Note: the PDK is modified. The flow below ran on IHP SG13G2 with a modified .lib file, in which the cells' delays, pin capacitances and power were randomly rescaled. The results are therefore not those of the original IHP SG13G2. The other PDK files (.lef, .gds, wire RC) are unchanged.

File: src/rtl/image_loader_pkg.sv
// Shared types and sizing helpers for the image pack loader.
package image_loader_pkg;

   typedef enum logic [1:0] {
      IDLE  = 2'd0,
      FETCH = 2'd1,
      WRITE = 2'd2,
      DONE  = 2'd3
   } state_t;

   localparam int ROM_ADDR_W = 18;
   localparam int WR_ADDR_W  = 24;

   function automatic int ceil_div(input int num, input int den);
      return (num + den - 1) / den;
   endfunction

   function automatic int calc_ppw(input int data_width, input int pixel_bits);
      return data_width / pixel_bits;
   endfunction

   function automatic int calc_words(input int width, input int height,
                                     input int data_width, input int pixel_bits);
      return ceil_div(width * height, calc_ppw(data_width, pixel_bits));
   endfunction

endpackage

File: src/rtl/image_pack_loader_if.sv
// SDRAM write port: packed word, word address and valid/ready handshake.
interface image_pack_loader_if #(
   parameter int DATA_WIDTH = 16
);
   logic [DATA_WIDTH-1:0] wr_data;
   logic [23:0]           wr_addr;
   logic                  wr_valid;
   logic                  wr_ready;

   modport master (output wr_data, output wr_addr, output wr_valid, input wr_ready);
   modport slave  (input wr_data, input wr_addr, input wr_valid, output wr_ready);
endinterface

File: src/rtl/pixel_packer.sv
// Packs pixels LSB-first into a word; word_dat/word_vld are combinational with the
// pixel that completes it (PPW pixels or flush), no backpressure: caller gates pix_vld.
module pixel_packer
   import image_loader_pkg::*;
#(
   parameter int PIXEL_BITS = 3,
   parameter int DATA_WIDTH = 16
) (
   input  logic                  clk,
   input  logic                  rst_n,
   input  logic                  clear,
   input  logic                  pix_vld,
   input  logic [PIXEL_BITS-1:0] pix_dat,
   input  logic                  flush,
   output logic                  word_vld,
   output logic [DATA_WIDTH-1:0] word_dat
);

   localparam int PPW   = calc_ppw(DATA_WIDTH, PIXEL_BITS);
   localparam int CNT_W = $clog2(PPW + 1);

   logic [DATA_WIDTH-1:0] acc;
   logic [CNT_W-1:0]      cnt;

   always_comb begin
      word_dat = acc;
      for (int k = 0; k < PPW; k++) begin
         if (pix_vld && (cnt == CNT_W'(k)))
            word_dat[k*PIXEL_BITS +: PIXEL_BITS] = pix_dat;
      end
   end

   assign word_vld = pix_vld && ((cnt == CNT_W'(PPW - 1)) || flush);

   // Accumulator restarts from zero after every emitted word, so unused MSBs stay 0.
   always_ff @(posedge clk or negedge rst_n) begin
      if (!rst_n) begin
         acc <= '0;
         cnt <= '0;
      end else if (clear) begin
         acc <= '0;
         cnt <= '0;
      end else if (pix_vld) begin
         if (word_vld) begin
            acc <= '0;
            cnt <= '0;
         end else begin
            acc <= word_dat;
            cnt <= cnt + CNT_W'(1);
         end
      end
   end

endmodule

File: src/rtl/image_pack_loader.sv
// Streams a ROM image into packed SDRAM words; ROM_LATENCY+1 cycles per pixel capture, holds
// each word until wr_ready. Optional checksum output enabled by IMAGE_LOADER_CHECKSUM_EN.
module image_pack_loader
   import image_loader_pkg::*;
#(
   parameter int IMG_WIDTH   = 320,
   parameter int IMG_HEIGHT  = 240,
   parameter int PIXEL_BITS  = 3,
   parameter int DATA_WIDTH  = 16,
   parameter int ROM_LATENCY = 1,
   parameter int BASE_ADDR   = 0
) (
   input  logic                  clk,
   input  logic                  rst_n,
   input  logic                  start_loading,
   input  logic                  sdram_ready,
   input  logic                  abort,
   output logic [17:0]           rom_addr,
   input  logic [PIXEL_BITS-1:0] rom_pixel,
   image_pack_loader_if.master   wr,
   output logic                  busy,
   output logic                  loading_complete,
   output logic [17:0]           words_written
`ifdef IMAGE_LOADER_CHECKSUM_EN
   ,
   output logic [DATA_WIDTH-1:0] checksum
`endif
);

   localparam int          PPW       = calc_ppw(DATA_WIDTH, PIXEL_BITS);
   localparam int          WORDS     = calc_words(IMG_WIDTH, IMG_HEIGHT, DATA_WIDTH, PIXEL_BITS);
   localparam int          CNT_W     = $clog2(PPW + 1);
   localparam logic [17:0] LAST_IDX  = 18'(IMG_WIDTH * IMG_HEIGHT - 1);
   localparam logic [17:0] LAST_WORD = 18'(WORDS - 1);

   state_t                state;
   logic [17:0]           pix_idx;
   logic [17:0]           cap_idx;
   logic [CNT_W-1:0]      iss_cnt;
   logic                  iss_done;
   logic [ROM_LATENCY:0]  pipe;
   logic [DATA_WIDTH-1:0] wr_data_q;
   logic [23:0]           wr_addr_q;
   logic                  wr_valid_q;

   logic                  start_go;
   logic                  issue;
   logic                  cap_en;
   logic                  flush;
   logic                  xfer;
   logic                  pk_clear;
   logic                  pk_word_vld;
   logic [DATA_WIDTH-1:0] pk_word;

   assign wr.wr_data  = wr_data_q;
   assign wr.wr_addr  = wr_addr_q;
   assign wr.wr_valid = wr_valid_q;

   assign start_go = !abort && ((state == IDLE) || (state == DONE)) && start_loading && sdram_ready;
   // Issue at most PPW reads per word, so every in-flight read lands before WRITE.
   assign issue    = !abort && (state == FETCH) && !iss_done && (iss_cnt < CNT_W'(PPW));
   assign cap_en   = !abort && (state == FETCH) && pipe[ROM_LATENCY];
   assign flush    = (cap_idx == LAST_IDX);
   assign xfer     = (state == WRITE) && wr_valid_q && wr.wr_ready;
   assign pk_clear = abort || start_go;

   pixel_packer #(
      .PIXEL_BITS (PIXEL_BITS),
      .DATA_WIDTH (DATA_WIDTH)
   ) u_packer (
      .clk      (clk),
      .rst_n    (rst_n),
      .clear    (pk_clear),
      .pix_vld  (cap_en),
      .pix_dat  (rom_pixel),
      .flush    (flush),
      .word_vld (pk_word_vld),
      .word_dat (pk_word)
   );

   always_ff @(posedge clk or negedge rst_n) begin
      if (!rst_n) begin
         state            <= IDLE;
         pix_idx          <= '0;
         cap_idx          <= '0;
         iss_cnt          <= '0;
         iss_done         <= 1'b0;
         pipe             <= '0;
         rom_addr         <= '0;
         wr_data_q        <= '0;
         wr_addr_q        <= 24'(BASE_ADDR);
         wr_valid_q       <= 1'b0;
         busy             <= 1'b0;
         loading_complete <= 1'b0;
         words_written    <= '0;
`ifdef IMAGE_LOADER_CHECKSUM_EN
         checksum         <= '0;
`endif
      end else begin
         pipe <= (abort || start_go) ? '0 : {pipe[ROM_LATENCY-1:0], issue};

         if (abort) begin
            // A handshake completing in the abort cycle still counts as written.
            if (xfer) begin
               words_written <= words_written + 18'd1;
               wr_addr_q     <= wr_addr_q + 24'd1;
`ifdef IMAGE_LOADER_CHECKSUM_EN
               checksum      <= checksum ^ wr_data_q;
`endif
            end
            state            <= IDLE;
            wr_valid_q       <= 1'b0;
            busy             <= 1'b0;
            loading_complete <= 1'b0;
            iss_done         <= 1'b0;
            iss_cnt          <= '0;
         end else begin
            case (state)
               IDLE, DONE: begin
                  if (start_go) begin
                     state            <= FETCH;
                     pix_idx          <= '0;
                     cap_idx          <= '0;
                     iss_cnt          <= '0;
                     iss_done         <= 1'b0;
                     words_written    <= '0;
                     wr_addr_q        <= 24'(BASE_ADDR);
                     busy             <= 1'b1;
                     loading_complete <= 1'b0;
`ifdef IMAGE_LOADER_CHECKSUM_EN
                     checksum         <= '0;
`endif
                  end
               end

               FETCH: begin
                  if (issue) begin
                     rom_addr <= pix_idx;
                     pix_idx  <= pix_idx + 18'd1;
                     iss_cnt  <= iss_cnt + CNT_W'(1);
                     if (pix_idx == LAST_IDX)
                        iss_done <= 1'b1;
                  end
                  if (cap_en) begin
                     cap_idx <= cap_idx + 18'd1;
                     if (pk_word_vld) begin
                        state      <= WRITE;
                        wr_data_q  <= pk_word;
                        wr_valid_q <= 1'b1;
                     end
                  end
               end

               WRITE: begin
                  if (wr.wr_ready) begin
                     wr_valid_q    <= 1'b0;
                     words_written <= words_written + 18'd1;
                     wr_addr_q     <= wr_addr_q + 24'd1;
                     iss_cnt       <= '0;
`ifdef IMAGE_LOADER_CHECKSUM_EN
                     checksum      <= checksum ^ wr_data_q;
`endif
                     if (words_written == LAST_WORD) begin
                        state            <= DONE;
                        busy             <= 1'b0;
                        loading_complete <= 1'b1;
                     end else begin
                        state <= FETCH;
                     end
                  end
               end

               default: state <= IDLE;
            endcase
         end
      end
   end

endmodule
File: src/flat_wrapper.sv
// flat-port wrapper written by rule: the top's interface ports become plain ports
module image_pack_loader_flat import image_loader_pkg::*;
#(
   parameter int IMG_WIDTH   = 320,
   parameter int IMG_HEIGHT  = 240,
   parameter int PIXEL_BITS  = 3,
   parameter int DATA_WIDTH  = 16,
   parameter int ROM_LATENCY = 1,
   parameter int BASE_ADDR   = 0
)
  (clk, rst_n, start_loading, sdram_ready, abort, rom_addr, rom_pixel, busy, loading_complete, words_written, wr_wr_data, wr_wr_addr, wr_wr_valid, wr_wr_ready);
  image_pack_loader_if #(.DATA_WIDTH(DATA_WIDTH)) wr_i ();
  input  logic clk;
  input  logic rst_n;
  input  logic start_loading;
  input  logic sdram_ready;
  input  logic abort;
  output logic [17:0] rom_addr;
  input  logic [PIXEL_BITS-1:0] rom_pixel;
  output logic busy;
  output logic loading_complete;
  output logic [17:0] words_written;
  output wire logic [$bits(wr_i.wr_data)-1:0] wr_wr_data;
  output wire logic [$bits(wr_i.wr_addr)-1:0] wr_wr_addr;
  output wire logic [$bits(wr_i.wr_valid)-1:0] wr_wr_valid;
  input wire logic [$bits(wr_i.wr_ready)-1:0] wr_wr_ready;
  assign wr_wr_data = wr_i.wr_data;
  assign wr_wr_addr = wr_i.wr_addr;
  assign wr_wr_valid = wr_i.wr_valid;
  assign wr_i.wr_ready = wr_wr_ready;
  image_pack_loader #(.IMG_WIDTH(IMG_WIDTH), .IMG_HEIGHT(IMG_HEIGHT), .PIXEL_BITS(PIXEL_BITS), .DATA_WIDTH(DATA_WIDTH), .ROM_LATENCY(ROM_LATENCY), .BASE_ADDR(BASE_ADDR)) u_core (.clk(clk), .rst_n(rst_n), .start_loading(start_loading), .sdram_ready(sdram_ready), .abort(abort), .rom_addr(rom_addr), .rom_pixel(rom_pixel), .wr(wr_i), .busy(busy), .loading_complete(loading_complete), .words_written(words_written));
endmodule
File: config.mk
export PLATFORM = ihp-sg13g2
export DESIGN_NAME = image_pack_loader_flat
export DESIGN_NICKNAME = d
export VERILOG_FILES = /design/src/rtl/image_loader_pkg.sv /design/src/rtl/image_pack_loader_if.sv /design/src/rtl/pixel_packer.sv /design/src/rtl/image_pack_loader.sv /design/src/flat_wrapper.sv
export SDC_FILE = /design/constraint.sdc
export NUM_CORES = 1
export LEC_CHECK = 0
export BUFFER_PORTS_ARGS = -buffer_cell sg13g2_buf_2
export CAP_MARGIN = 25
export CORE_MARGIN = 20
export CORE_UTILIZATION = 40
export DETAILED_ROUTE_END_ITERATION = 10
export GPL_ROUTABILITY_DRIVEN = 0
export LIB_FILES = /design/modified/sg13g2_stdcell_typ_1p20V_25C.lib
export MAX_ROUTING_LAYER = Metal4
export SLEW_MARGIN = 10
export SYNTH_ARGS = -nofsm -noshare
export SYNTH_HDL_FRONTEND = slang
export SYNTH_SLANG_ARGS = --single-unit
File: constraint.sdc
create_clock -name clk -period 3.2 [get_ports clk]
set_clock_uncertainty 0.15 [all_clocks]
set_input_delay 0.32 -clock clk [delete_from_list [all_inputs] [get_ports clk]]
set_output_delay 0.32 -clock clk [all_outputs]
set_load 0.01 [all_outputs]
File: ihp-sg13g2_excerpts/config.mk
# From ihp-sg13g2/config.mk (excerpt)
# A value set with ?= is a default, which the design's own settings replace.
export DONT_USE_CELLS += \
sg13g2_lgcp_1 \
sg13g2_sighold \
sg13g2_slgcp_1 \
sg13g2_dfrbp_2
export IO_PLACER_V ?= Metal2
export IO_PLACER_H ?= Metal3
export MIN_ROUTING_LAYER    ?= Metal2
export MAX_ROUTING_LAYER    ?= Metal5
File: ihp-sg13g2_excerpts/tech.lef
# From ihp-sg13g2/lef/sg13g2_tech.lef (excerpt)
LAYER Metal2
  TYPE ROUTING ;
  DIRECTION VERTICAL ;
  PITCH 0.48 ;
  WIDTH 0.20 ;
END Metal2
LAYER Metal3
  TYPE ROUTING ;
  DIRECTION HORIZONTAL ;
  PITCH 0.42 ;
  WIDTH 0.20 ;
END Metal3
LAYER Metal4
  TYPE ROUTING ;
  DIRECTION VERTICAL ;
  PITCH 0.48 ;
  WIDTH 0.20 ;
END Metal4
LAYER Metal5
  TYPE ROUTING ;
  DIRECTION HORIZONTAL ;
  PITCH 0.42 ;
  WIDTH 0.20 ;
END Metal5
# From ihp-sg13g2/lef/sg13g2_stdcell.lef (excerpt)
SITE CoreSite
  CLASS CORE ;
  SIZE 0.48 BY 3.78 ;
END CoreSite
File: ihp-sg13g2_excerpts/setRC.tcl
# From ihp-sg13g2/setRC.tcl (excerpt)
# kohm/um and pF/um, for estimates until the routed wires are extracted.
set_layer_rc -layer Metal2 -resistance 2.53519E-03 -capacitance 1.69121E-04
set_layer_rc -layer Metal3 -resistance 1.54329E-03 -capacitance 1.82832E-04
set_layer_rc -layer Metal4 -resistance 6.31424E-04 -capacitance 1.66454E-04
set_layer_rc -layer Metal5 -resistance 6.84051E-04 -capacitance 8.57431E-05
set_wire_rc -signal -resistance 2.07259E-03 -capacitance 1.73072E-04
set_wire_rc -clock -resistance 2.48603E-03 -capacitance 1.44812E-04
File: ihp-sg13g2_excerpts/modified/cells.lib
/* modified .lib (not the original values) */
/* Excerpt of the modified library that the flow read. Cells: for some kinds of gate, the type with
   the most total area after synthesis (run 1). It also covers part of the worst setup path after
   layout (run 1). Some of that path's arcs have their delay table, with only the index points near
   the path's slews and loads. Of an arc's conditions, only those that set its delay on the path are
   kept. Further tables are examples, with their first few index points only. Everything else is
   left out. */
/* /design/modified/sg13g2_stdcell_typ_1p20V_25C.lib (modified) */
library (sg13g2_stdcell_typ_1p20V_25C) {
  delay_model : table_lookup;
  capacitive_load_unit (1,pf);
  leakage_power_unit : "1pW";
  time_unit : "1ns";
  voltage_unit : "1V";
  input_threshold_pct_fall : 50;
  input_threshold_pct_rise : 50;
  nom_voltage : 1.2;
  output_threshold_pct_fall : 50;
  output_threshold_pct_rise : 50;
  slew_lower_threshold_pct_fall : 20;
  slew_lower_threshold_pct_rise : 20;
  slew_upper_threshold_pct_fall : 80;
  slew_upper_threshold_pct_rise : 80;
  power_lut_template (POWER_7x7ds1) {
    variable_1 : input_transition_time;
    variable_2 : total_output_net_capacitance;
  }
  lu_table_template (TIMING_DELAY_7x7ds1) {
    variable_1 : input_net_transition;
    variable_2 : total_output_net_capacitance;
  }
  power_lut_template (passive_POWER_7x1ds1) {
    variable_1 : input_transition_time;
  }
  cell (sg13g2_a21oi_1) {
    area : 9.072;
    cell_leakage_power : 119.056;
    pin (Y) {
      direction : "output";
      function : "!((A1*A2)+B1)";
      timing () {
        related_pin : "A2";
        timing_sense : negative_unate;
        timing_type : combinational;
        cell_rise (TIMING_DELAY_7x7ds1) {
          index_1 ("0.174, 0.3294");
          index_2 ("0.001, 0.0234");
          values ( \
            "0.0911238, 0.225203", \
            "0.111348, 0.269867" \
          );
        }
      }
    }
    pin (A1) {
      direction : "input";
      capacitance : 0.00316462;
      rise_capacitance : 0.00313522;
      fall_capacitance : 0.00319402;
    }
    pin (A2) {
      direction : "input";
      capacitance : 0.00320196;
      rise_capacitance : 0.00325061;
      fall_capacitance : 0.00315332;
    }
    pin (B1) {
      direction : "input";
      capacitance : 0.0030222;
      rise_capacitance : 0.00309624;
      fall_capacitance : 0.00294818;
    }
  }
  cell (sg13g2_and2_1) {
    area : 9.072;
    cell_leakage_power : 75.6855;
    pin (X) {
      direction : "output";
      function : "(A*B)";
      timing () {
        related_pin : "A";
        timing_sense : positive_unate;
        timing_type : combinational;
        cell_rise (TIMING_DELAY_7x7ds1) {
          index_1 ("0.0186, 0.0966, 0.174");
          index_2 ("0.001, 0.0234, 0.039");
          values ( \
            "0.0556899, 0.113469, 0.150179", \
            "0.0827292, 0.141326, 0.177972", \
            "0.100473, 0.159764, 0.1966" \
          );
        }
      }
    }
    pin (A) {
      direction : "input";
      capacitance : 0.0033816;
      rise_capacitance : 0.00338401;
      fall_capacitance : 0.00337918;
    }
    pin (B) {
      direction : "input";
      capacitance : 0.00337304;
      rise_capacitance : 0.00344403;
      fall_capacitance : 0.00330204;
    }
  }
  cell (sg13g2_buf_1) {
    area : 7.2576;
    cell_leakage_power : 82.7377;
    pin (X) {
      direction : "output";
      function : "A";
      timing () {
        related_pin : "A";
        timing_sense : positive_unate;
        timing_type : combinational;
        cell_rise (TIMING_DELAY_7x7ds1) {
          index_1 ("0.0966, 0.174, 0.3294");
          index_2 ("0.0234, 0.039, 0.0648");
          values ( \
            "0.0940136, 0.121511, 0.166755", \
            "0.107591, 0.135036, 0.180356", \
            "0.127704, 0.155097, 0.200212" \
          );
        }
      }
    }
    pin (A) {
      direction : "input";
      capacitance : 0.00237656;
      rise_capacitance : 0.00240737;
      fall_capacitance : 0.00234575;
    }
  }
  cell (sg13g2_dfrbpq_1) {
    area : 48.9888;
    cell_leakage_power : 377.782;
    pin (Q) {
      direction : "output";
      function : "IQ";
      timing () {
        related_pin : "CLK";
        timing_sense : non_unate;
        timing_type : rising_edge;
        cell_rise (TIMING_DELAY_7x7ds1) {
          index_1 ("0.0186, 0.0966");
          index_2 ("0.001, 0.0234");
          values ( \
            "0.134428, 0.190538", \
            "0.166739, 0.223344" \
          );
        }
      }
    }
    pin (CLK) {
      direction : "input";
      capacitance : 0.00240962;
      rise_capacitance : 0.00258333;
      fall_capacitance : 0.00220696;
      internal_power () {
        rise_power (passive_POWER_7x1ds1) {
          index_1 ("0.0186, 0.0966, 0.174");
          values ( \
            "0.00651761, 0.00628969, 0.00630527" \
          );
        }
      }
    }
    pin (D) {
      direction : "input";
      capacitance : 0.00123507;
      rise_capacitance : 0.00122629;
      fall_capacitance : 0.00124386;
    }
    pin (RESET_B) {
      direction : "input";
      capacitance : 0.00442539;
      rise_capacitance : 0.00443403;
      fall_capacitance : 0.00441819;
    }
    ff (IQ,IQN) {
      clear : "RESET_B'";
      clocked_on : "CLK";
      next_state : "D";
    }
  }
  cell (sg13g2_inv_1) {
    area : 5.4432;
    cell_leakage_power : 47.8824;
    pin (Y) {
      direction : "output";
      function : "!(A)";
      timing () {
        related_pin : "A";
        timing_sense : negative_unate;
        timing_type : combinational;
        cell_rise (TIMING_DELAY_7x7ds1) {
          index_1 ("0.0186, 0.0966, 0.174");
          index_2 ("0.001, 0.0234");
          values ( \
            "0.0125445, 0.0517871", \
            "0.0242984, 0.0777012", \
            "0.0301702, 0.0982283" \
          );
        }
      }
    }
    pin (A) {
      direction : "input";
      capacitance : 0.00275275;
      rise_capacitance : 0.00280243;
      fall_capacitance : 0.00270308;
    }
  }
  cell (sg13g2_mux2_1) {
    area : 18.144;
    cell_leakage_power : 145.34;
    pin (X) {
      direction : "output";
      function : "(!S*A0)+(S*A1)";
      timing () {
        related_pin : "S";
        timing_sense : negative_unate;
        timing_type : combinational;
        when : "(A0 * !A1)";
        cell_fall (TIMING_DELAY_7x7ds1) {
          index_1 ("0.0186, 0.0966, 0.174");
          index_2 ("0.001, 0.0234, 0.039");
          values ( \
            "0.0900946, 0.133045, 0.156527", \
            "0.111795, 0.154698, 0.17826", \
            "0.125623, 0.168449, 0.192108" \
          );
        }
      }
      internal_power () {
        related_pin : "S";
        rise_power (POWER_7x7ds1) {
          index_1 ("0.0186, 0.0966");
          index_2 ("0.001, 0.0234");
          values ( \
            "0.00680758, 0.00709303", \
            "0.00673907, 0.00701005" \
          );
        }
      }
    }
    pin (A0) {
      direction : "input";
      capacitance : 0.00328105;
      rise_capacitance : 0.00333115;
      fall_capacitance : 0.00323093;
    }
    pin (A1) {
      direction : "input";
      capacitance : 0.00340384;
      rise_capacitance : 0.00345374;
      fall_capacitance : 0.00335394;
    }
    pin (S) {
      direction : "input";
      capacitance : 0.00595937;
      rise_capacitance : 0.00601398;
      fall_capacitance : 0.00590476;
    }
  }
  cell (sg13g2_nand3_1) {
    area : 9.072;
    cell_leakage_power : 51.439;
    pin (Y) {
      direction : "output";
      function : "!(A*B*C)";
      timing () {
        related_pin : "A";
        timing_sense : negative_unate;
        timing_type : combinational;
        cell_fall (TIMING_DELAY_7x7ds1) {
          index_1 ("0.174, 0.3294, 0.6408");
          index_2 ("0.001, 0.0234, 0.039, 0.0648");
          values ( \
            "0.0804952, 0.237189, 0.326908, 0.471913", \
            "0.101657, 0.292535, 0.391157, 0.541307", \
            "0.132397, 0.377588, 0.495626, 0.666024" \
          );
        }
      }
    }
    pin (A) {
      direction : "input";
      capacitance : 0.00368611;
      rise_capacitance : 0.00373215;
      fall_capacitance : 0.00364006;
    }
    pin (B) {
      direction : "input";
      capacitance : 0.00385215;
      rise_capacitance : 0.00398708;
      fall_capacitance : 0.00371721;
    }
    pin (C) {
      direction : "input";
      capacitance : 0.00381334;
      rise_capacitance : 0.00396832;
      fall_capacitance : 0.00365836;
    }
  }
  cell (sg13g2_nor2_1) {
    area : 7.2576;
    cell_leakage_power : 65.5096;
    pin (Y) {
      direction : "output";
      function : "!(A+B)";
    }
    pin (A) {
      direction : "input";
      capacitance : 0.00392248;
      rise_capacitance : 0.00388571;
      fall_capacitance : 0.00395924;
    }
    pin (B) {
      direction : "input";
      capacitance : 0.00376559;
      rise_capacitance : 0.00386067;
      fall_capacitance : 0.00367049;
    }
  }
  cell (sg13g2_nor3_1) {
    area : 9.072;
    pin (Y) {
      direction : "output";
      function : "!(A+B+C)";
      timing () {
        related_pin : "A";
        timing_sense : negative_unate;
        timing_type : combinational;
        cell_rise (TIMING_DELAY_7x7ds1) {
          index_1 ("0.174, 0.3294");
          index_2 ("0.001, 0.0234");
          values ( \
            "0.124943, 0.344164", \
            "0.146947, 0.385861" \
          );
        }
      }
    }
    pin (A) {
      direction : "input";
      capacitance : 0.00388416;
      rise_capacitance : 0.00383147;
      fall_capacitance : 0.00393685;
    }
    pin (B) {
      direction : "input";
      capacitance : 0.00389872;
      rise_capacitance : 0.00388632;
      fall_capacitance : 0.00391113;
    }
    pin (C) {
      direction : "input";
      capacitance : 0.0037394;
      rise_capacitance : 0.00383927;
      fall_capacitance : 0.00363953;
    }
  }
  cell (sg13g2_o21ai_1) {
    area : 9.072;
    cell_leakage_power : 91.1808;
    pin (Y) {
      direction : "output";
      function : "!((A1+A2)*B1)";
      timing () {
        related_pin : "A1";
        timing_sense : negative_unate;
        timing_type : combinational;
        cell_rise (TIMING_DELAY_7x7ds1) {
          index_1 ("0.0186, 0.0966");
          index_2 ("0.001, 0.0234");
          values ( \
            "0.0421101, 0.140885", \
            "0.0600694, 0.1613" \
          );
        }
      }
      internal_power () {
        related_pin : "B1";
        rise_power (POWER_7x7ds1) {
          index_1 ("0.0186, 0.0966, 0.174");
          index_2 ("0.001, 0.0234, 0.039");
          values ( \
            "0.00144996, 0.00188966, 0.00188313", \
            "0.00131865, 0.00168758, 0.00172094", \
            "0.0014456, 0.00156373, 0.00168047" \
          );
        }
      }
    }
    pin (A1) {
      direction : "input";
      capacitance : 0.00330412;
      rise_capacitance : 0.0033949;
      fall_capacitance : 0.00321334;
    }
    pin (A2) {
      direction : "input";
      capacitance : 0.00327379;
      rise_capacitance : 0.00345699;
      fall_capacitance : 0.00309059;
    }
    pin (B1) {
      direction : "input";
      capacitance : 0.00314544;
      rise_capacitance : 0.00323363;
      fall_capacitance : 0.00305725;
    }
  }
  cell (sg13g2_or3_1) {
    area : 12.7008;
    cell_leakage_power : 120.704;
    pin (X) {
      direction : "output";
      function : "(A+B+C)";
      timing () {
        related_pin : "A";
        timing_sense : positive_unate;
        timing_type : combinational;
        cell_rise (TIMING_DELAY_7x7ds1) {
          index_1 ("0.0186, 0.0966");
          index_2 ("0.001, 0.0234");
          values ( \
            "0.0664931, 0.136163", \
            "0.108605, 0.178681" \
          );
        }
      }
    }
    pin (A) {
      direction : "input";
      capacitance : 0.00272394;
      rise_capacitance : 0.00273505;
      fall_capacitance : 0.00271284;
    }
    pin (B) {
      direction : "input";
      capacitance : 0.00265401;
      rise_capacitance : 0.0026926;
      fall_capacitance : 0.00261542;
    }
    pin (C) {
      direction : "input";
      capacitance : 0.00252323;
      rise_capacitance : 0.00262436;
      fall_capacitance : 0.00242212;
    }
  }
  cell (sg13g2_tielo) {
    area : 7.2576;
    cell_leakage_power : 48.0138;
    pin (L_LO) {
      direction : "output";
      function : "0";
    }
  }
  cell (sg13g2_xor2_1) {
    area : 14.5152;
    cell_leakage_power : 103.498;
    pin (X) {
      direction : "output";
      function : "(A^B)";
      timing () {
        related_pin : "A";
        timing_sense : non_unate;
        timing_type : combinational;
        cell_rise (TIMING_DELAY_7x7ds1) {
          index_1 ("0.0186, 0.0966, 0.174");
          index_2 ("0.001, 0.0234, 0.039");
          values ( \
            "0.0387593, 0.12584, 0.185482", \
            "0.0576441, 0.147686, 0.207522", \
            "0.069201, 0.166076, 0.226412" \
          );
        }
      }
    }
    pin (A) {
      direction : "input";
      capacitance : 0.00528565;
      rise_capacitance : 0.00534856;
      fall_capacitance : 0.00522273;
    }
    pin (B) {
      direction : "input";
      capacitance : 0.00472476;
      rise_capacitance : 0.00479943;
      fall_capacitance : 0.00465009;
    }
  }
}
The following results are with the modified .lib, not the original.
# [The excerpt's cells in the synthesized netlist (run 1)]
[synth_cells_by_type] lib_cell="dfrbpq_1" n=140 area_um2=6858.4
[synth_cells_by_type] lib_cell="mux2_1" n=49 area_um2=889.1
[synth_cells_by_type] lib_cell="o21ai_1" n=78 area_um2=707.6
[synth_cells_by_type] lib_cell="nor2_1" n=68 area_um2=493.5
[synth_cells_by_type] lib_cell="nand3_1" n=53 area_um2=480.8
[synth_cells_by_type] lib_cell="xor2_1" n=30 area_um2=435.5
[synth_cells_by_type] lib_cell="buf_1" n=55 area_um2=399.2
[synth_cells_by_type] lib_cell="a21oi_1" n=25 area_um2=226.8
[synth_cells_by_type] lib_cell="inv_1" n=38 area_um2=206.8
[synth_cells_by_type] lib_cell="and2_1" n=19 area_um2=172.4
[synth_cells_by_type] lib_cell="or3_1" n=9 area_um2=114.3
[synth_cells_by_type] lib_cell="nor3_1" n=12 area_um2=108.9
[synth_cells_by_type] lib_cell="tielo" n=1 area_um2=7.3
[synth_cells_by_type] lib_cell="other types (19)" n=163 area_um2=1739.7
[synth_cells_by_type] lib_cell="all cells" n=740 area_um2=12840.2

# [Slew, load and delay along the final worst setup path (run 1)]
# Loads are pin plus wire capacitance. Wire resistance can move a delay away from a plain table lookup.
[layout_path_start] path_kind="register to register" launch_clk_at_ns=0.2175
[layout_arcs] lib_cell="dfrbpq_1" pins="CLK to Q" edge_in_out="rise to rise" wire_delay_in_ns=0.0000 in_slew_ns=0.0145 load_cap_pF=0.0161 arc_delay_ns=0.1704
[layout_arcs] lib_cell="nand4_1" pins="C to Y" edge_in_out="rise to fall" wire_delay_in_ns=0.0002 in_slew_ns=0.0631 load_cap_pF=0.0236 arc_delay_ns=0.2593
[layout_arcs] lib_cell="nor3_1" pins="A to Y" edge_in_out="fall to rise" wire_delay_in_ns=0.0003 in_slew_ns=0.2649 load_cap_pF=0.0136 arc_delay_ns=0.2669
[layout_arcs] lib_cell="nand3_1" pins="A to Y" edge_in_out="rise to fall" wire_delay_in_ns=0.0002 in_slew_ns=0.2279 load_cap_pF=0.0342 arc_delay_ns=0.3203
[layout_arcs] lib_cell="a21oi_1" pins="A2 to Y" edge_in_out="fall to rise" wire_delay_in_ns=0.0009 in_slew_ns=0.2952 load_cap_pF=0.0230 arc_delay_ns=0.2572
[layout_arcs] lib_cell="buf_1" pins="A to X" edge_in_out="rise to rise" wire_delay_in_ns=0.0002 in_slew_ns=0.2122 load_cap_pF=0.0450 arc_delay_ns=0.1499
[layout_arcs] lib_cell="buf_1" pins="A to X" edge_in_out="rise to rise" wire_delay_in_ns=0.0007 in_slew_ns=0.1188 load_cap_pF=0.0532 arc_delay_ns=0.1500
[layout_arcs] lib_cell="mux2_1" pins="S to X" edge_in_out="rise to fall" wire_delay_in_ns=0.0006 in_slew_ns=0.1394 load_cap_pF=0.0036 arc_delay_ns=0.1245
[layout_capture] t_arrival_ns=1.9191 required_ns=3.1704 slack_ns=1.2512

The following results are with the modified .lib, not the original.
==> reports/results.txt, run 1 <==
The signal on the critical path passes through nand4_1 > nor3_1 > nand3_1 > a21oi_1 > buf_1 > buf_1 > mux2_1. Setup repair after global routing left no endpoint under its margin. The pre-antenna-repair detailed-routing pass consisted of 4 iterations. The flow inserted 0 tap cells. TritonCTS built the clock tree. The run gives 5410 as the count of vias placed by the detailed router. In this run the vertical extent of the chip is 219 um. The logs give 740 for the post-synthesis cell count and 17 for the pin count of the biggest net entering global routing.

The maximum fanout count along the critical path works out to 8. Worst hold path depth: 1. Global routing consumed, over all layers together, 8.90% of the routing resources. After the first detailed-routing iteration, the DRC count stood at 192.

The run finished, with violations left. The most numerous cell on the critical path was sg13g2_buf_1. The tools report the final worst-path setup slack as 1250 ps. Once detail routing completed, the nets flagged for antenna violations numbered 0.

The data required time at the worst endpoint is 3170 ps. The total power divided by cell area came out at 214 nW/um^2. The checks that failed: fanout limit. Synthesis instantiated 32 different standard cells from the library. The synthesized cell area came out at 12800 sq um. The tools report the aggregate negative setup slack as 0 ps. The via density per instance works out to 6.09.

The worst setup path is captured at a register. Subtracting the final worst setup slack from the clock period gives 1950 ps. In the routed design, unresolved DRC markers number 0. The number of buffers and inverters on the critical path is 2. The logs give 749 for the synthesized netlist net count and 0 for the max capacitance violation total. Length in cells of the worst reg-to-reg path: 7. The tree is rooted in a sg13g2_buf_8. The normalized max-slew margin was 75.6%; the leakage power summed over all cells was 880 nW.

The total overflow left after global routing is 0. STA classifies the critical path startpoint as a register. The final max-slew violation count is 0, and the maximum vdd ir drop is 4.75 mV.

Fraction of the mapped netlist area in compound gates: 8.59%. The initial antenna violation count came out at 0. After synthesis, the largest family of logic cells by area is simple AND/OR/NAND/NOR gates. The count of H-tree levels built during CTS was 5; the final number of hold-violating endpoints was 0. The post-synthesis average cell area works out to 17.4 sq um.

The clock passes through at most 3 buffers. The signed area change from the synthesized netlist to the final layout works out to 18.2%. Summing the areas of all xor and xnor instances in the mapped netlist gives 4.41% of the synthesized area.

At the placement stage, the worst setup path has a slack of 1270 ps. For the max-fanout violation count, the log shows 1. Dividing the final minimum period by the clock period gives 60.9%. Path type of the worst setup path: register to register. Summing the sequential cell areas from Yosys gives 53.4% of the chip area. The synthesized netlist devotes 21.4% of its cell area to simple gates.

The number of warnings issued by yosys came out at 1. The transition time of the tightest slew-check pin was 611 ps; the final routed wirelength across all metal layers was 22800 um. The multiplexer share of the synthesized area is 6.92%, and the total of flip-flops plus latches after synthesis is 140. For the worst setup path, the data arrival time is 1920 ps.

The floorplan step defined a die boundary enclosing 48000 sq um. The initial utilization of the core area, before any placement, comes to 41.4%. Dividing the detail-routed wire length by the instance count gives 25.7 um. In this run the critical register-to-register path is launched from u_core.cap_idx[5]$_DFFE_PN0P_. Grouping stages by cell kind, the critical path spends the most delay in simple AND/OR/NAND/NOR gates. In this run the most critical hold path is launched from u_core.pipe[0]$_DFF_PN0_. The number of setup buffers added after CTS is 0.

Among all stages on the critical path, the largest delay is contributed by sg13g2_nand3_1. The region available for standard cell placement spans 31000 sq um. The highest attainable clock frequency is 513 MHz.

Clock slew at the register clock pins of the worst setup and hold paths: 20 ps. The count of buffers inserted at the top-level ports came out at 86. The run gives 49 as the number of buffers created by CTS. After the last flow step, the layout net total stands at 887. The via count of the first global-routing pass was 5672. The worst hold path class is register to register. The final number of setup-violating endpoints was 0.

The wire length of the first global-routing pass was 36400 um; the final core area utilization was 48.9%. The clock network latency to the later pin of the worst-skew pair was 220 ps; the total half-perimeter wirelength after legalization and detailed placement was 16900 um. The endpoint identified for the worst register-to-register timing path is u_core.wr.wr_data[4]$_DFFE_PN0P_. Maximum single-stage delay on the critical path: 320 ps.

The run gives 1250 ps as the reg-to-reg setup timing slack. The standard-cell row count is 46, and the horizontal extent of the die is 219 um. Overall power consumption after layout is estimated at 3.25 mW.

The hold-fix buffer count after cts came out at 0. Gates resized during post-CTS repair numbered 0. The repair_antennas step left the layout with diodes totalling 0. The tools report the clock sink count as 140. For the top-level I/O count, the log shows 88. Cells with a size suffix above 1 make up 15.8% of the layout. The worst hold path terminates at u_core.pipe[1]$_DFF_PN0_.
==> placed cells by master (no fill, tap or decap), types with 12 or more instances in the layout <==
cell type	n
sg13g2_mux2_1	49
sg13g2_buf_1	72
sg13g2_dfrbpq_1	140
sg13g2_xor2_1	30
sg13g2_nor2_1	68
sg13g2_o21ai_1	78
sg13g2_nor3_1	12
sg13g2_buf_16	16
sg13g2_nand3_1	53
sg13g2_nand4_1	23
sg13g2_nor4_1	14
sg13g2_nor2b_1	12
sg13g2_inv_1	38
sg13g2_and2_1	19
sg13g2_a21oi_1	25
sg13g2_buf_8	33
sg13g2_buf_2	86
sg13g2_nand2_1	43
==> worst max-delay path by stage <==
stage | from | endpoint | slack (ps) | cells after the start
CTS | u_core.cap_idx[5]$_DFFE_PN0P_ | u_core.wr.wr_data[4]$_DFFE_PN0P_ | 1270 | 7
global placement | u_core.cap_idx[5]$_DFFE_PN0P_ | u_core.wr.wr_data[3]$_DFFE_PN0P_ | 1330 | 7
global route | u_core.cap_idx[3]$_DFFE_PN0P_ | u_core.wr.wr_data[4]$_DFFE_PN0P_ | 1080 | 7
floorplan | abort | u_core.wr.wr_data[8]$_DFFE_PN0P_ | 1720 | 7
finish | u_core.cap_idx[5]$_DFFE_PN0P_ | u_core.wr.wr_data[4]$_DFFE_PN0P_ | 1250 | 7
detailed placement | u_core.cap_idx[5]$_DFFE_PN0P_ | u_core.wr.wr_data[4]$_DFFE_PN0P_ | 1270 | 7
==> per-stage QoR <==
step | hold slack [ps] | instance area [sq um] | std cells
after floorplan | 59.0 | 12800 | 740
after global placement | 70.9 | 13600 | 827
after detailed placement | 73.6 | 13600 | 827
after CTS | 77.3 | 15200 | 888
after global routing | 85.2 | 15200 | 888
final | 72.4 | 15200 | 888
==> cells by family (layout without fill, tap and decap cells) <==
group	Yosys count	after routing
xor+xnor	39	39
mux	49	49
simple gates	297	297
other cells	1	1
buf+inv	97	245
flops	140	140
compound gates	117	117
==> Yosys cell counts <==
| master | number | share of area (%) |
|---|---|---|
| sg13g2_dfrbpq_1 | 140 | 53 |
| sg13g2_o21ai_1 | 78 | 5.5 |
| sg13g2_nor2_1 | 68 | 3.8 |
| sg13g2_buf_1 | 55 | 3.1 |
| sg13g2_nand3_1 | 53 | 3.7 |
| sg13g2_mux2_1 | 49 | 6.9 |
| sg13g2_nand2_1 | 43 | 2.4 |
| sg13g2_inv_1 | 38 | 1.6 |
| sg13g2_xor2_1 | 30 | 3.4 |
| sg13g2_a21oi_1 | 25 | 1.8 |
| sg13g2_nand4_1 | 23 | 2.0 |
| sg13g2_and2_1 | 19 | 1.3 |
| sg13g2_nor4_1 | 14 | 1.2 |
| sg13g2_nor2b_1 | 12 | 0.85 |
| sg13g2_nor3_1 | 12 | 0.85 |
| sg13g2_nand2b_1 | 9 | 0.64 |
| sg13g2_or3_1 | 9 | 0.89 |
| sg13g2_xnor2_1 | 9 | 1.0 |
| sg13g2_a22oi_1 | 8 | 0.68 |
| sg13g2_and3_1 | 8 | 0.79 |
| sg13g2_or2_1 | 7 | 0.49 |
| sg13g2_nand3b_1 | 6 | 0.59 |
| sg13g2_or4_1 | 6 | 0.68 |
| sg13g2_a21o_1 | 3 | 0.30 |
| sg13g2_a221oi_1 | 3 | 0.34 |
| sg13g2_and4_1 | 3 | 0.34 |
| sg13g2_nor4_2 | 3 | 0.51 |
| sg13g2_buf_2 | 2 | 0.14 |
| sg13g2_buf_8 | 2 | 0.37 |
| sg13g2_nor3_2 | 1 | 0.13 |
| sg13g2_or4_2 | 1 | 0.13 |
| sg13g2_tielo | 1 | 0.057 |
==> routing by layer <==
layer / GRT usage (%) / up-vias / routed length [um]
Metal1: - / 2942 / -
Metal2: 15.3 / 2421 / 12000
Metal3: 10.8 / 47 / 10500
Metal4: 0 / 0 / 266
Metal5: - / - / 0
==> power by group <==
| group | switching [mW] | total (mW) | internal [mW] |
|---|---|---|---|
| logic | 0.0827 | 0.115 | 0.0323 |
| clock network | 0.628 | 1.68 | 1.05 |
| registers | 0.0240 | 1.46 | 1.43 |
==> state kept, by name, indices dropped and copies added, names as in the netlist, 2 cells and up <==
name	flops
u_core.wr.wr_addr	24
u_core.cap_idx	18
u_core.pix_idx	18
u_core.rom_addr	18
u_core.words_written	18
u_core.u_packer.acc	15
u_core.wr.wr_data	15
u_core.iss_cnt	3
u_core.u_packer.cnt	3
u_core.pipe	2
u_core.state	2
==> cell type report <==
| class | instances | area [sq um] |
|---|---|---|
| fill | 1768 | 15900 |
| sequential | 140 | 6860 |
| multi-input combinational | 502 | 5300 |
| clock buffer | 61 | 1590 |
| timing repair buffer | 146 | 1220 |
| inverter | 38 | 207 |
| tie | 1 | 7.26 |
(Power assumes the default switching activity.)
==> run 2, diff against run 1 <==
==> constraint.sdc (replaced) <==
create_clock -name clk -period 1.85 [get_ports clk]
set_clock_uncertainty 0.15 [all_clocks]
set_input_delay 0.185 -clock clk [delete_from_list [all_inputs] [get_ports clk]]
set_output_delay 0.185 -clock clk [all_outputs]
set_load 0.01 [all_outputs]
The following results are with the modified .lib, not the original.
==> run 2 against run 1 <==
  * The run still ends with fanout limit unresolved
  * Cell count is 2.7% higher
  * Sequential cell count stayed put
  * Power is 73% higher
  * Global-route usage is 0.092 points higher
  * Non-clock buffer count is 24 higher
  * Fmax is 27% higher
  * Utilization is 0.79 points higher
  * Hold slack worse by 11 ps
  * Critical endpoint is now u_core.wr.wr_data[9]$_DFFE_PN0P_
==> reports/results.txt, run 2 (same netlist as run 1, synthesis figures left out) <==
The most common cell after layout, fill and taps aside is sg13g2_dfrbpq_1 (unchanged). Total half-perimeter wirelength after legalization and detailed placement: 17100 um (was 16900 um). Total track usage: 8.99% (was 8.90%). Largest delay contributor family on the critical path: simple AND/OR/NAND/NOR gates (unchanged).

The pin count of the biggest net entering global routing was 17 (unchanged); the data required time at the worst endpoint was 1820 ps (was 3170 ps). The max capacitance violation total came out at 0 (unchanged). For the hold-fix buffer count after cts, the log shows 5 (was 0). The wire length of the first global-routing pass came out at 37100 um (was 36400 um). The logs give 0 (unchanged) for the final max-slew violation count and 140 (unchanged) for the clock sink count. The via density per instance is 6.10 (was 6.09). The highest attainable clock frequency was 653 MHz (was 513 MHz); the final number of setup-violating endpoints was 0 (unchanged). TritonCTS built the clock tree. The final number of hold-violating endpoints is 0 (unchanged). The horizontal extent of the die is 219 um (unchanged). The run gives 0 (unchanged) as the total global routing overflow.

The standard cell core area is 31000 sq um (unchanged), and the aggregate negative setup slack is 0 ps (unchanged). The number of buffers and inverters on the critical path is 1 (was 2), and the transition time of the tightest slew-check pin is 382 ps (was 611 ps). Setup repair after global routing left no endpoint under its margin.

The overall die area is 48000 sq um (unchanged). The proportion of layout cells with a drive suffix above 1 works out to 16.1% (was 15.8%). The maximum vdd ir drop was 9.91 mV (was 4.75 mV); the initial core utilization was 41.4% (unchanged). The normalized max-slew margin is 84.8% (was 75.6%). The tools report the number of nets in the finished design as 911 (was 887).

The slowest stage cell on the critical path is sg13g2_a21oi_1 (was sg13g2_nand3_1). The initial antenna violation count was 0 (unchanged); the maximum single-stage delay on the critical path was 250 ps (was 320 ps). Failing checks: fanout limit (unchanged).

The leakage power summed over all cells was 865 nW (was 880 nW). The run gives 5300 sq um (unchanged) as the area of combinational cells with multiple inputs. The logs give 1 (unchanged) for the max-fanout violation count and 5878 (was 5672) for the via count of the first global-routing pass.

Shortest clock period the worst path allows after layout: 1530 ps (was 1950 ps). Standard-cell row count: 46 (unchanged). For the sequential standard cell area, the log shows 6860 sq um (unchanged). The flow ran to the end, but the final reports show violations. The number of diodes came out at 0 (unchanged). The final routed wirelength across all metal layers is 23100 um (was 22800 um), and the total power divided by cell area is 363 nW/um^2 (was 214 nW/um^2). The logs give 4 (unchanged) for the number of iterations in the first detailed-routing pass and 88 (unchanged) for the top-level I/O count. The type of element launching the critical path was a register (unchanged). The overall die height is 219 um (unchanged), and the post-detailed-route count of antenna-violating nets is 0 (unchanged). The count of H-tree levels built during CTS was 5 (unchanged); the final worst-path setup slack was 319 ps (was 1250 ps). The wire length per cell was 25.3 um (was 25.7 um).

For the count of fill cells added during filler insertion, the log shows 1788 (was 1768). The DRC violations left was 0 (unchanged). The tools report the critical path endpoint category as a register (unchanged).

Count of buffers inserted at the top-level ports: 86 (unchanged). The root buffer cell is sg13g2_buf_8 (unchanged). Number of buffers between clock root and the deepest sink: 3 (unchanged). The worst slack at placement is 307 ps (was 1270 ps), and the maximum fanout count along the critical path is 6 (was 8).

The signed area change from the synthesized netlist to the final layout was 20.2% (was 18.2%). Path type of the worst setup path: register to register (unchanged). The logs give 0 (unchanged) for the buffers inserted during post-CTS setup optimization and 220 ps (about the same) for the clock network latency to the later pin of the worst-skew pair.

The tools report the number of gates given a new drive strength after cts as 0 (unchanged). The clock slew at the register clock pins of the worst setup and hold paths came out at 20 ps (about the same). Arrival time of data at the critical path endpoint: 1500 ps (was 1920 ps). The number of violations reported at the end of detailed-routing iteration 0 is 216 (was 192), and the count of vias placed by the detailed router is 5562 (was 5410). Commonest non-fill, non-tap cells in the layout: sg13g2_dfrbpq_1, sg13g2_buf_2, sg13g2_buf_1, sg13g2_o21ai_1, sg13g2_nor2_1 (was sg13g2_dfrbpq_1, sg13g2_buf_2, sg13g2_o21ai_1, sg13g2_buf_1, sg13g2_nor2_1).

Crit-path cells: nand4_1 > nor3_1 > nand3_1 > a21oi_1 > buf_2 > mux2_1 (was nand4_1 > nor3_1 > nand3_1 > a21oi_1 > buf_1 > buf_1 > mux2_1). The period utilization came out at 82.8% (was 60.9%). The worst hold path class was input port to register (was register to register).

The run gives 0 (unchanged) as the tap cell count. The number of buffers created by CTS is 49 (unchanged). The flip-flop count of the largest register after layout came out at 24 (unchanged).
run 2: cell types whose count changed in the layout (fill, tap and decap cells not counted), sizes merged:
cell / change
buf: +19
dlygate4sd3: +5
run 2: path summary, 6_finish.rpt:
check                                               startpoint                             endpoint  slack, ps  depth (start not counted)
max                              u_core.cap_idx[0]$_DFFE_PN0P_     u_core.wr.wr_data[9]$_DFFE_PN0P_        320                          6
min                                                wr_wr_ready          u_core.state[1]$_DFFE_PN0P_         60                          4
max reg2reg                      u_core.cap_idx[0]$_DFFE_PN0P_     u_core.wr.wr_data[9]$_DFFE_PN0P_        320                          6
min reg2reg                u_core.u_packer.acc[11]$_DFFE_PN0P_  u_core.u_packer.acc[11]$_DFFE_PN0P_         80                          2
max in group asynchronous                                rst_n        u_core.cap_idx[1]$_DFFE_PN0P_        890                          5
min in group asynchronous                                rst_n    u_core.wr.wr_addr[12]$_DFFE_PN0P_        220                          2
run 2: routing by layer:
layer | wire length [um] | vias up | GRT usage, %
Metal5 | 0 | - | -
Metal4 | 203 | 0 | 0.0276
Metal3 | 10600 | 56 | 11.0
Metal2 | 12200 | 2496 | 15.4
Metal1 | - | 3010 | -
run 2: worst reg2reg max path, delay by kind of cell (launching register included):
family | cells | stage delay [ps]
mux | 1 | 100
buf+inv | 1 | 120
flops | 1 | 200
simple gates | 3 | 620
compound gates | 1 | 250
run 2: report_power, final:
part           switching [mW]  internal, mW  total, mW
clock network            1.07          1.81       2.88
registers              0.0410          2.48       2.52
logic                   0.143        0.0614      0.205
run 2: layout make-up:
type	instances	area share (%)
sequential	140	44.4
multi-input combinational	502	34.4
clock buffer	61	10.3
tie	1	0.0470
timing repair buffer	170	9.48
inverter	38	1.34
run 2: metrics by stage:
stage / hold slack [ps] / area, sq um / total power [mW] / utilization (%) / instances
final: 61.8 / 15400 / 5.60 / 49.7 / 912
after global routing: 60.5 / 15400 / 5.84 / 49.7 / 912
after CTS: 59.1 / 15400 / 5.66 / 49.7 / 912
after detailed placement: 71.7 / 13800 / 2.73 / 44.3 / 846
after global placement: 69.1 / 13800 / 2.73 / 44.3 / 846
after floorplan: 59.0 / 12800 / 2.62 / - / 740
